<file path="src/rtl/status_decoder.sv">
// Receive-side status word decoder: forwards command data unchanged, then
// decodes the closing 32-bit status word into a registered report held until ack.
module status_decoder #(
  parameter int unsigned TIMEOUT_W = 16
) (
  input  logic        clk,
  input  logic        rst_n,
  input  logic [31:0] in_data,
  input  logic        in_valid,
  input  logic        in_last,
  output logic        in_ready,
  input  logic        nodata,
  output logic [31:0] out_data,
  output logic        out_valid,
  output logic        out_last,
  input  logic        out_ready,
  output logic        st_valid,
  output logic        st_fail,
  output logic        st_err,
  output logic        st_timeout,
  input  logic        st_ack
);

  typedef enum logic [1:0] {
    PASS,
    WAIT_STATUS,
    REPORT
  } state_t;

  localparam logic [3:0] CODE_SUCCESS = 4'b1110;
  localparam logic [3:0] CODE_FAILURE = 4'b1111;
  // Count value whose increment lands on 2^TIMEOUT_W-1.
  localparam logic [TIMEOUT_W-1:0] WD_PRE = {{(TIMEOUT_W-1){1'b1}}, 1'b0};

  state_t               state, state_nx;
  logic [TIMEOUT_W-1:0] wd, wd_nx;
  logic                 valid_nx, fail_nx, err_nx, timeout_nx;
  logic [3:0]           code;
  logic                 dec_fail, dec_err;

  assign code     = in_data[31:28];
  assign dec_fail = (code == CODE_FAILURE);
  assign dec_err  = ((code != CODE_SUCCESS) && (code != CODE_FAILURE)) || (|in_data[27:0]);

  always_comb begin
    state_nx   = state;
    wd_nx      = wd;
    valid_nx   = st_valid;
    fail_nx    = st_fail;
    err_nx     = st_err;
    timeout_nx = st_timeout;
    in_ready   = 1'b0;
    out_valid  = 1'b0;
    out_last   = 1'b0;
    out_data   = in_data;

    unique case (state)
      PASS: begin
        out_last = in_last;
        if (nodata) begin
          state_nx = WAIT_STATUS;
          wd_nx    = '0;
        end else begin
          in_ready  = out_ready;
          out_valid = in_valid;
          if (in_valid && out_ready && in_last) begin
            state_nx = WAIT_STATUS;
            wd_nx    = '0;
          end
        end
      end

      WAIT_STATUS: begin
        in_ready = 1'b1;
        if (in_valid) begin
          state_nx   = REPORT;
          valid_nx   = 1'b1;
          fail_nx    = dec_fail;
          err_nx     = dec_err;
          timeout_nx = 1'b0;
        end else begin
          wd_nx = wd + TIMEOUT_W'(1);
          if (wd == WD_PRE) begin
            state_nx   = REPORT;
            valid_nx   = 1'b1;
            fail_nx    = 1'b0;
            err_nx     = 1'b0;
            timeout_nx = 1'b1;
          end
        end
      end

      REPORT: begin
        if (st_ack) begin
          state_nx   = PASS;
          wd_nx      = '0;
          valid_nx   = 1'b0;
          fail_nx    = 1'b0;
          err_nx     = 1'b0;
          timeout_nx = 1'b0;
        end
      end

      default: begin
        state_nx = PASS;
        wd_nx    = '0;
      end
    endcase
  end

  always_ff @(posedge clk or negedge rst_n) begin
    if (!rst_n) begin
      state      <= PASS;
      wd         <= '0;
      st_valid   <= 1'b0;
      st_fail    <= 1'b0;
      st_err     <= 1'b0;
      st_timeout <= 1'b0;
    end else begin
      state      <= state_nx;
      wd         <= wd_nx;
      st_valid   <= valid_nx;
      st_fail    <= fail_nx;
      st_err     <= err_nx;
      st_timeout <= timeout_nx;
    end
  end

endmodule

</file>
<file path="config.mk">
export PLATFORM = ihp-sg13g2
export DESIGN_NAME = status_decoder
export DESIGN_NICKNAME = d
export VERILOG_FILES = /design/src/rtl/status_decoder.sv
export SDC_FILE = /design/constraint.sdc
export NUM_CORES = 1
export LEC_CHECK = 0
export ABC_AREA = 1
export BUFFER_PORTS_ARGS = -buffer_cell sg13g2_buf_2
export CAP_MARGIN = 20
export CORE_ASPECT_RATIO = 1.2
export CORE_MARGIN = 20
export CORE_UTILIZATION = 43
export CTS_BUF_LIST = sg13g2_buf_4 sg13g2_buf_8 sg13g2_buf_16
export DETAILED_ROUTE_END_ITERATION = 6
export PLACE_DENSITY_LB_ADDON = 0.25
export SYNTH_ARGS = -nofsm -noshare
export SYNTH_HDL_FRONTEND = slang
export SYNTH_SLANG_ARGS = --single-unit
</file>
<file path="constraint.sdc">
create_clock -name clk -period 1.05 [get_ports clk]
set_input_delay 0.0525 -clock clk [delete_from_list [all_inputs] [get_ports clk]]
set_output_delay 0.0525 -clock clk [all_outputs]
set_load 0.03 [all_outputs]
</file>
==> run summary, run 1 <==
The count of buffers added on input and output ports is 77. The core box area was 5563 sq um. The number of antenna violations at the first check in global routing was 0; the post-synthesis share of cell area spent on and, or, nand and nor gates was 35.06%. The prevailing post-synth register cell was sg13g2_dfrbpq_1.

The number of diodes added for antenna fixing was 0; the xor and xnor area share after synthesis was 0%. The area share of the largest cell type after synthesis was 42.25%. The largest family of logic cells by synthesized area was simple AND/OR/NAND/NOR gates. Counting the fill cells in the layout gives 326. The run gives 6.253% as the total track usage. In this run the worst path has a maximum fanout of 7.

The clock drives 22 sinks. TritonCTS created 5 clock buffers. The chip width is 110.3 microns, and the number of buffers on the longest clock path is 2.

The number of different library cells used by synthesis comes to 22. In the routed design, unresolved DRC markers number 0. In the final design database the tool counted 336 nets. The die area is 13720 sq um.

The tools report the global placement routability congestion as 0.5671. The worst setup path is captured at a flip-flop. The synthesized netlist occupies a cell area of 2551 sq um. Synthesis produced a netlist whose cell count is 205. The logs give 0 for the inserted tap cell count and 1.12 ns for the data arrival time of the critical path. The effective utilization at floorplan came out at 45.86%. By area the synthesized netlist is led by sg13g2_dfrbpq_1 (42%), sg13g2_nand2_1 (9.4%), sg13g2_buf_1 (9.1%). Sequential elements use 42.25% of the synthesized area.

The source-to-sink clock delay at the later pin of the worst-skew pair is 0.19 ns, and the post-route clock skew is 0.006676 ns. Type of the most critical hold path: in -> reg. Wire segments on Metal4 add up to 104 microns in the final route. Setup violations remaining at the end of the flow were counted as 0. For the number of levels in the clock H-tree, the log shows 2.

TritonCTS built the clock tree. The synthesized net count was 244. Number of DRC violations after detailed-routing iteration 0: 49. At the pin with the least slew margin, the transition time is 0.2243 ns.

The final hold violation count is 0, and the wire length per cell is 21.05 microns. The flip-flop and latch area is 1087 sq um, and the die extent in y is 124.4 microns. The via count of the first global-routing pass is 1457, and the final sum of negative setup slack is 0 ns.

Count of pins over their slew limit: 0. Multi-input gate area in the final layout: 1165 sq um. The flow ran to the end, and the final reports show no timing, DRC or antenna violations. Setup repair after global routing could not meet its margin everywhere.

The tree is rooted in a sg13g2_buf_4. Detailed routing inserted a total of 1482 vias. The category of the worst setup path launch point is a flip-flop. The leading cell type by number of instances after synthesis is sg13g2_nand2_1. In this run the remaining antenna-violating nets after routing total 0. The biggest area contributor in the post-synthesis netlist is sg13g2_dfrbpq_1. After detailed routing, the total wire length is 6252 microns. The total Metal3 wirelength after detailed routing was 2236 microns; the multiplexer fraction of the synthesized cell area was 0%.

In this run the power density over the cells is 785.9 nW/um^2. The critical path in this run is classified as reg -> reg. The fraction of final layout cells with drive strength greater than 1 was 36.70%; the wire length of the first global-routing pass was 9345 microns.

Relative to the synthesized area, the layout overhead comes to 35.56%. Detailed placement finished with a half-perimeter wire length of 5237 microns. The detailed-route vias per instance was 4.990.

Counting flops and latches in the post-synthesis netlist gives 22. After clock tree synthesis, the clock-pin slew on the worst setup and hold paths is 0.05 ns. The max-fanout violation count was 0. Max-cap violations in this run came to 0. VDD sags by at most 0.01281 V.

The number of hold buffers added after CTS was 0. At the worst endpoint, the required time is 1.12 ns. The initialized floorplan defines 21 standard-cell rows. The logs give 78 for the number of placed I/O pins and 0 for the total congestion overflow after global routing.

The routed design could run at a clock period as short as 1.047 ns. Static timing analysis puts the maximum clock frequency at 955.0 MHz. The final instance area was 3458 sq um; the share of the cycle needed by the critical path after routing was 99.73%. The synthesized netlist devotes 8.606% of its cell area to compound gates.

In this run the cell area measured after placement is 3199 sq um. The analysis attributes to cell leakage a power of 145.2 nW. The run gives 9 as the pin count of the biggest net entering global routing.

The pre-antenna-repair detailed-routing pass consisted of 4 iterations. The detailed router put a total of 3911 microns of wire on Metal2. The count of warnings emitted by yosys is 1. The relative slew slack is 91.05%, and the mean cell area of the mapped netlist is 12.44 sq um. The commonest cells after synthesis are sg13g2_nand2_1 (33), sg13g2_buf_1 (32), sg13g2_nor2_1 (31).
-- worst paths after layout --
kind	startpoint	end	slack, ns	cells after the start
worst max-delay path	wd[0]	wd[12]	0.003	8
worst min-delay path	in_data[28]	st_fail	0.04	3
worst max register to register	wd[0]	wd[12]	0.003	8
worst min register to register	wd[14]	wd[14]	0.29	2
max in group asynchronous	rst_n	state[1]	0.65	2
min in group asynchronous	rst_n	wd[3]	0.10	1
-- state kept, by name, indices dropped and copies added (netlist names) --
register,count
wd,16
st_err,1
st_valid,1
st_fail,1
state,2
st_timeout,1
-- routing by layer --
layer	vias up	share of wire, %	GRT usage [%]
Metal2	628	63	17.61
Metal5	-	0	0
Metal4	0	1.7	0
Metal3	24	36	8.580
Metal1	830	-	-
-- cell usage in the layout (no fill, tap or decap), types with 8 or more instances in the layout --
master	count
sg13g2_dfrbpq_1	17
sg13g2_a21oi_1	8
sg13g2_buf_1	39
sg13g2_nor2_1	27
sg13g2_o21ai_1	11
sg13g2_nand2_1	31
sg13g2_buf_2	80
sg13g2_inv_1	21
sg13g2_nand3_1	9
sg13g2_nor3_1	9
-- logic make-up (layout without fill, tap and decap cells) --
family | count (synthesis) | after routing
AO/OA/AOI/OAI | 23 | 23
buffers and inverters | 54 | 146
flip-flops | 22 | 22
AND/OR/NAND/NOR | 106 | 106
-- report_power, final --
group          internal (mW)  switching [mW]
sequential              1.30          0.0590
combinational          0.384           0.603
clock                  0.181           0.195
-- repair_timing --
action / CTS / global route
setup buffers: 3 / 12
resized for setup: 2 / 17
endpoints found under the setup margin: 8 / 21
pin swaps: 2 / 8
-- metrics by stage --
step | power, mW | util (%) | worst slack (ns) | std cells | hold slack (ns)
finish | 2.718 | 62.17 | 0.002875 | 297 | 0.04088
global route | 2.863 | 62.17 | -0.06382 | 297 | 0.04759
CTS | 2.610 | 59.52 | 0.002434 | 285 | 0.04038
detailed placement | 2.217 | 57.50 | -0.01600 | 275 | 0.2364
global placement | 2.211 | 57.50 | 0.002871 | 275 | 0.2482
floorplan | 1.885 | - | 0.05390 | 205 | 0.1495
-- cell type report --
type,count,share of cell area (%)
Inverter,20,3.305
Clock inverter,2,0.3148
Clock buffer,5,2.099
Timing Repair Buffer,119,29.17
Multi-Input combinational cell,129,33.68
Sequential cell,22,31.43
-- worst max-delay path, stage by stage (launching register included) --
cell and delay, ns:
sg13g2_dfrbpq_2 0.20, sg13g2_nand2_2 0.07, sg13g2_nor3_2 0.08, sg13g2_nand3_1 0.14
sg13g2_nor2b_2 0.15, sg13g2_inv_1 0.08, sg13g2_nor3_2 0.09, sg13g2_nor2_1 0.06
sg13g2_nor2_1 0.05
Note: power is estimated with default switching activity, not from simulation.
==> run 2: changes to the inputs <==
BUFFER_PORTS_ARGS = unset   (was -buffer_cell sg13g2_buf_2)
CORE_UTILIZATION = 50   (was 43)
DONT_BUFFER_PORTS = 1   (was unset)
==> run 2 against run 1 <==
  * Sequential share of layout area increased by 7.3 points
  * Critical endpoint is now wd[15]
  * Highest routed layer unchanged
  * Critical path depth is the same
  * Register-to-register slack is essentially flat
==> run summary, run 2 (synthesis results as in run 1) <==
Once layout is complete, the cells apart from fillers number 215. The run gives 2730 microns as the Metal2 wire length. Summing all multi-input logic gate instances after layout gives 1178 sq um. The top cell types in the final layout, fill and taps aside, are sg13g2_nand2_1 (30), sg13g2_nor2_1 (29), sg13g2_buf_1 (27). Clock-pin slew on the worst setup and hold paths: 0.04 ns. The die covers 12440 sq um.

The largest registers in the layout are wd: 16 flops, state: 2 flops. VDD sags by at most 0.01145 V. The clock root buffer was sg13g2_buf_4. Wire segments on Metal4 add up to 202 microns in the final route. The run gives 54.81% as the effective utilization at floorplan. The cell leakage power was 127.9 nW; the flip-flop and latch area was 1087 sq um. The number of antenna diodes in the final layout is 0.

For the finished layout, the period the worst path requires is 1.044 ns. The count of vias placed by the detailed router was 1277; the number of sinks driven by the clock tree was 22. The max-fanout violation count is 0. Once placement finished, the instance area stood at 2491 sq um. In this run the number of H-tree levels came out at 2.

In the post-route analysis, the smallest setup slack over all paths is 0.005984 ns. Kind of critical path: reg -> reg. The detailed-route vias per instance is 5.940. The most flop-heavy register is wd. For the worst setup path, the data required time is 1.12 ns. Number of routed nets with antenna violations: 0. For the detailed-router iteration count before antenna repair, the log shows 4.

Max-cap violations in this run came to 0. Dividing the detail-routed wire length by the instance count gives 24.42 microns. Of all nets on the critical path, the largest fanout is 2.

The count of pins over their slew limit was 0; the source-to-sink clock delay at the later pin of the worst-skew pair was 0.19 ns. Uppermost signal routing layer after detailed routing: Metal4. The logs give 60.23% for the core utilization of the finished layout and 0.5659 for the global placement routability congestion.

The min-delay analysis places its worst path in the category in -> reg. Number of nets in the layout: 254. For the number of placed instances, taps included, the log shows 195. The run finished with clean final reports. For the via count of the first global-routing pass, the log shows 1306.

Setup violations remaining at the end of the flow were counted as 0. TritonCTS built the clock tree. The run gives 23 as the pin count of the biggest net entering global routing. Setup repair after global routing could not meet its margin everywhere. The design received a total of 0 well taps at floorplan.

The worst setup path is captured at a flip-flop. The wire-length estimate of the detail-placed layout is 4028 microns. Global routing used 6.023% of the available tracks across all layers. The total congestion overflow after global routing came out at 0. The count of input and output buffers is 0, and the fraction of final layout cells with drive strength greater than 1 is 18.14%. The worst hold path begins at in_data[30].

The startpoint of the most critical register-to-register path was wd[1]. Based on the critical path, the design can be clocked at up to 957.8 MHz. In this run the count of I/O pins placed on the die edge is 78.

Post-detailed-routing wire length: 5251 microns. In this run, the number of DRC markers left after iteration 0 of detailed routing was 77. The most common library cell in the layout ignoring fill and taps is sg13g2_nand2_1. Data on the critical path arrives at its endpoint at 1.12 ns. Row generation in the floorplan step produced 19 rows. The transition time at the pin with the least slew margin was 0.2909 ns; the final hold violation count was 0. After detailed routing, the number of remaining DRC violations is 0. For the worst slack after detailed placement, the log shows -0.04247 ns. The die is 118.2 microns tall.

The total of fill cells in the finished design is 256. Measured against its own limit, the worst slew margin works out to 88.40%. The run gives 0.04148 ns as the worst slack on hold paths.

The tools report the number of antenna violations at the first check in global routing as 0. On the final layout, the worst clock skew is 0.003726 ns. The register with the most flip-flops in the layout has 16 of them. STA classifies the critical path startpoint as a flip-flop. Layout overhead on the synthesized area: 9.886%. The tools report the startpoint of the worst setup timing path as wd[1]. The ratio of total power to cell area was 889.1 nW/um^2; the share of the cycle needed by the critical path after routing was 99.43%. For the number of buffers on the longest clock path, the log shows 2.

The total Metal3 wirelength after detailed routing came out at 2318 microns. The final instance area came out at 2803 sq um. The chip width was 105.2 microns; the total clock buffers created by CTS was 5.

The floorplan step defined a core boundary enclosing 4654 sq um. The wire length of the first global-routing pass came out at 7963 microns.
run 2: worst paths after layout:
path	endpoint	slack, ns	cells after the start
worst min-delay path	st_fail	0.04	4
worst min register to register	wd[7]	0.31	2
worst max-delay path	wd[15]	0.006	8
max in group asynchronous	wd[10]	0.25	3
min in group asynchronous	wd[3]	0.49	2
worst max register to register	wd[15]	0.006	8
run 2: metal layers:
layer	global-route usage, %	up-vias
Metal5	0	-
Metal4	0.5479	0
Metal3	9.491	44
Metal2	14.76	566
Metal1	-	667
run 2: cell type report:
type | instances | share of cell area, %
Multi-Input combinational cell | 129 | 42.01
Sequential cell | 22 | 38.77
Timing Repair Buffer | 37 | 12.04
Inverter | 20 | 4.207
Clock buffer | 5 | 2.589
Clock inverter | 2 | 0.3883
run 2: timing repair:
action / 4_1_cts / 5_1_grt
gates resized for setup: 7 / 19
setup buffers: 6 / 1
setup endpoints to repair: 13 / 20
pin swaps: 4 / 8
hold buffers: 3 / 0
hold endpoints to repair: 24 / 0
run 2: report_power, final:
part	switching, mW	internal, mW
Combinational	0.472	0.266
Sequential	0.0935	1.30
Clock	0.182	0.181
run 2: critical path, cell delays in order, from the launching register on:
cell and delay, ns:
sg13g2_dfrbpq_2 0.19, sg13g2_nand2_2 0.06, sg13g2_nor3_2 0.11, sg13g2_nand3_1 0.13
sg13g2_nor2b_2 0.10, sg13g2_buf_2 0.10, sg13g2_nand3_1 0.09, sg13g2_nand2_1 0.05
sg13g2_nor2b_1 0.10
run 2: through the flow:
step | power [mW] | setup TNS [ns]
6_report | 2.492 | 0
3_5_place_dp | 2.038 | -0.1403
5_1_grt | 2.622 | -0.4700
3_3_place_gp | 2.014 | 0
2_1_floorplan | 1.885 | 0
4_1_cts | 2.449 | -0.02610
==> run 3: changes to the inputs <==
CELL_PAD_IN_SITES_DETAIL_PLACEMENT = 0   (was unset)
CELL_PAD_IN_SITES_GLOBAL_PLACEMENT = 1   (was unset)
CORE_UTILIZATION = 40   (was 50)
==> run 3 against run 2 <==
  * The flow now finishes with violations (negative setup slack)
  * Flip-flop and latch count did not move
  * Worst setup slack got worse by 0.084 ns
  * Fmax is 7.4% lower
  * Wire length rose by 4.8%
  * Sequential share of layout area decreased by 1.3 points
  * Core utilization shrank 12 points
  * Cell area up 3.8%
  * Worst hold slack gained 0.0088 ns
  * Power increased by 4.0%
  * Largest cell class unchanged
==> run summary, run 3 (synthesis results as in run 1) <==
The count of vias placed by the detailed router came out at 1305. Via count of the first global-routing pass: 1308. The logs give 267 for the number of nets in the layout and 6027 sq um for the core box area.

Timing would allow up to 886.7 MHz. Type of the most critical hold path: in -> reg. Die area: 14390 sq um. For this design the top-level I/O count stands at 78. The worst setup path is launched from a flip-flop. The cell leakage power is 203.5 nW, and the layout overhead on the synthesized area is 14.08%. From left edge to right edge, the die measures 112.9 microns. Setup repair after global routing could not meet its margin everywhere.

During tapcell insertion the tool placed 0 well taps. Count of pins over their slew limit: 0. Data arrives at the worst endpoint at 1.20 ns.

The global placement routability congestion came out at 0.5527. For the total track usage, the log shows 5.159%. For the pin with the worst max-slew slack, the measured transition is 0.2843 ns.

The run gives 378 as the total of fill cells in the finished design. The worst register-to-register path begins at wd[1]. On the final layout, the worst clock skew is 0.002386 ns.

The tools report the reported max-cap violation count as 0. The register with the most flip-flops in the layout has 16 of them. The slack of the worst reg-to-reg path is -0.08 ns. Walking the worst path, the cells encountered are nand2_2 > nor3_2 > nand3_1 > nor2b_2 > buf_2 > nand2_2 > nand2_2 > nand3_1 > nand2_1.

After detailed routing, the number of remaining DRC violations is 0. The capture point of the critical path was wd[13]. The multi-input gate area in the final layout came out at 1187 sq um.

Summed over all layers, the routed wires come to 5503 microns. The worst setup path is captured at a flip-flop. The logs give 0 for the number of diodes added for antenna fixing and 0.005824 V for the peak supply drop. Clock-pin slew was measured on the worst setup and hold paths at 0.04 ns. The flow ran to the end, but the final reports show violations. The HPWL after detailed placement was 4068 microns. The largest registers in the layout are wd: 16 flops, state: 2 flops.

The later pin in the worst-skew pair is clocked with a latency of 0.19 ns. For this design the ratio of total power to cell area is 890.3 nW/um^2. The worst register-to-register path has a depth of 9. The count of nets left with antenna violations once routing finished came out at 0.

For this run, the detailed router's first-pass iteration total came to 4. The capture instance of the worst register-to-register path was wd[13]. The run gives -0.07779 ns as the setup slack of the critical path after layout. TritonCTS built the clock tree.

The die extent in y came out at 127.5 microns. Count of input and output buffers: 0. The dominant cell type by count on the critical path was sg13g2_nand2_2. The most common library cell in the layout ignoring fill and taps is sg13g2_buf_1. The worst-path maximum fanout was 6; the maximum single-stage delay on the critical path was 0.19 ns.

The setup-violating endpoint count in the final report is 6, and the number of placement rows is 22. The number of levels in the clock H-tree came out at 2. The max-fanout violation count is 0, and the flip-flop and latch area is 1090 sq um. The run gives 2 as the number of buffers on the longest clock path. Metal2 wire length: 3128 microns. The final hold violation count came out at 0.

The total overflow left after global routing is 0. The checks that failed: negative setup slack. The number of clock buffers added by TritonCTS is 5.

The fraction of final layout cells with drive strength greater than 1 is 19.30%. The wire length per cell came out at 24.14 microns. Once the floorplan was initialized, standard cells occupied 42.32% of the core. The tools report the wire length of the first global-routing pass as 7956 microns.

The run gives 88 as the number of DRC violations after detailed-routing iteration 0. Headroom to the max-slew limit came out at 88.66%. Of the available clock period, the critical path in the final layout requires 107.4%. Wire segments on Metal4 add up to 156 microns in the final route.

More flip-flops sit in one register than any other, and that register is wd. The top cell types in the final layout, fill and taps aside, are sg13g2_buf_1 (41), sg13g2_nor2_1 (28), sg13g2_nand2_1 (27). The number of antenna violations at the first check in global routing is 0, and the number of sinks driven by the clock tree is 22. The clock root buffer is sg13g2_buf_4. The worst slack on hold paths was 0.05031 ns. For the finished layout, the period the worst path requires is 1.128 ns. At the placement stage, the worst setup path has a slack of -0.07722 ns. The critical path in this run is classified as reg -> reg.

The startpoint of the worst setup timing path was wd[1]. Entering global routing, the biggest net connects 23 pins. At the worst endpoint, the required time is 1.12 ns. The routed design uses 2218 microns of Metal3 wire. The detailed-route vias per instance works out to 5.724. The slowest stage of the critical path belongs to the cell sg13g2_dfrbpq_2.
run 3: cell types whose count changed in the layout (fill, tap and decap cells not counted), moves of 2 or more:
cell	previous run	this run
sg13g2_buf_1	27	41
sg13g2_dfrbpq_1	17	15
sg13g2_dfrbpq_2	5	7
sg13g2_nand2_1	30	27
sg13g2_nand2_2	6	9
run 3: area by class of cell:
| type | instances | area share, % |
|---|---|---|
| flip-flops and latches | 22 | 37.47 |
| clock inverters | 2 | 0.3741 |
| inverters | 20 | 4.115 |
| multi-input cells | 129 | 40.77 |
| repair buffers | 50 | 14.78 |
| clock buffers | 5 | 2.494 |
run 3: routing by layer:
layer | track usage, % | vias up | part of all wire (%)
Metal1 | - | 699 | -
Metal5 | 0 | - | 0
Metal2 | 13.12 | 574 | 57
Metal4 | 0.06780 | 0 | 2.8
Metal3 | 8.087 | 32 | 40
run 3: power breakdown:
group	internal [mW]	switching, mW
Clock	0.181	0.189
Sequential	1.30	0.0950
Combinational	0.325	0.503
run 3: worst min path at each step:
stage                startpoint            to  slack [ns]  cells past startpoint
finish              in_data[30]       st_fail        0.05                      4
global route             st_ack      st_valid        0.05                      3
CTS                      st_ack      state[1]        0.04                      2
detailed placement  in_data[15]  out_data[15]        0.11                      0
global placement    in_data[26]  out_data[26]        0.11                      0
floorplan                 rst_n        st_err        0.15                      0
run 3: critical path, delay by kind of cell (launching register included):
family / cells / cell delay (ns)
simple gates: 8 / 0.69
buf+inv: 1 / 0.12
flops: 1 / 0.19
run 3: what timing repair did:
item | CTS | global route
setup endpoints to repair | 9 | 20
pin swaps | 1 | 14
endpoints found under the hold margin | 24 | 0
hold buffers | 3 | 0
cloned | 0 | 0
setup buffers | 0 | 17
gates resized for setup | 6 | 26
run 3: stage by stage:
| stage | instance area [sq um] | power (mW) | std cells | TNS [ns] | util (%) |
|---|---|---|---|---|---|
| after floorplan | 2551 | 1.885 | 205 | 0 | - |
| after global placement | 2506 | 2.062 | 197 | -0.1042 | 41.57 |
| after detailed placement | 2506 | 2.069 | 197 | -0.2643 | 41.57 |
| after CTS | 2654 | 2.471 | 207 | 0 | 44.04 |
| after global routing | 2910 | 2.737 | 228 | -0.9913 | 48.28 |
| final | 2910 | 2.591 | 228 | -0.1425 | 48.28 |
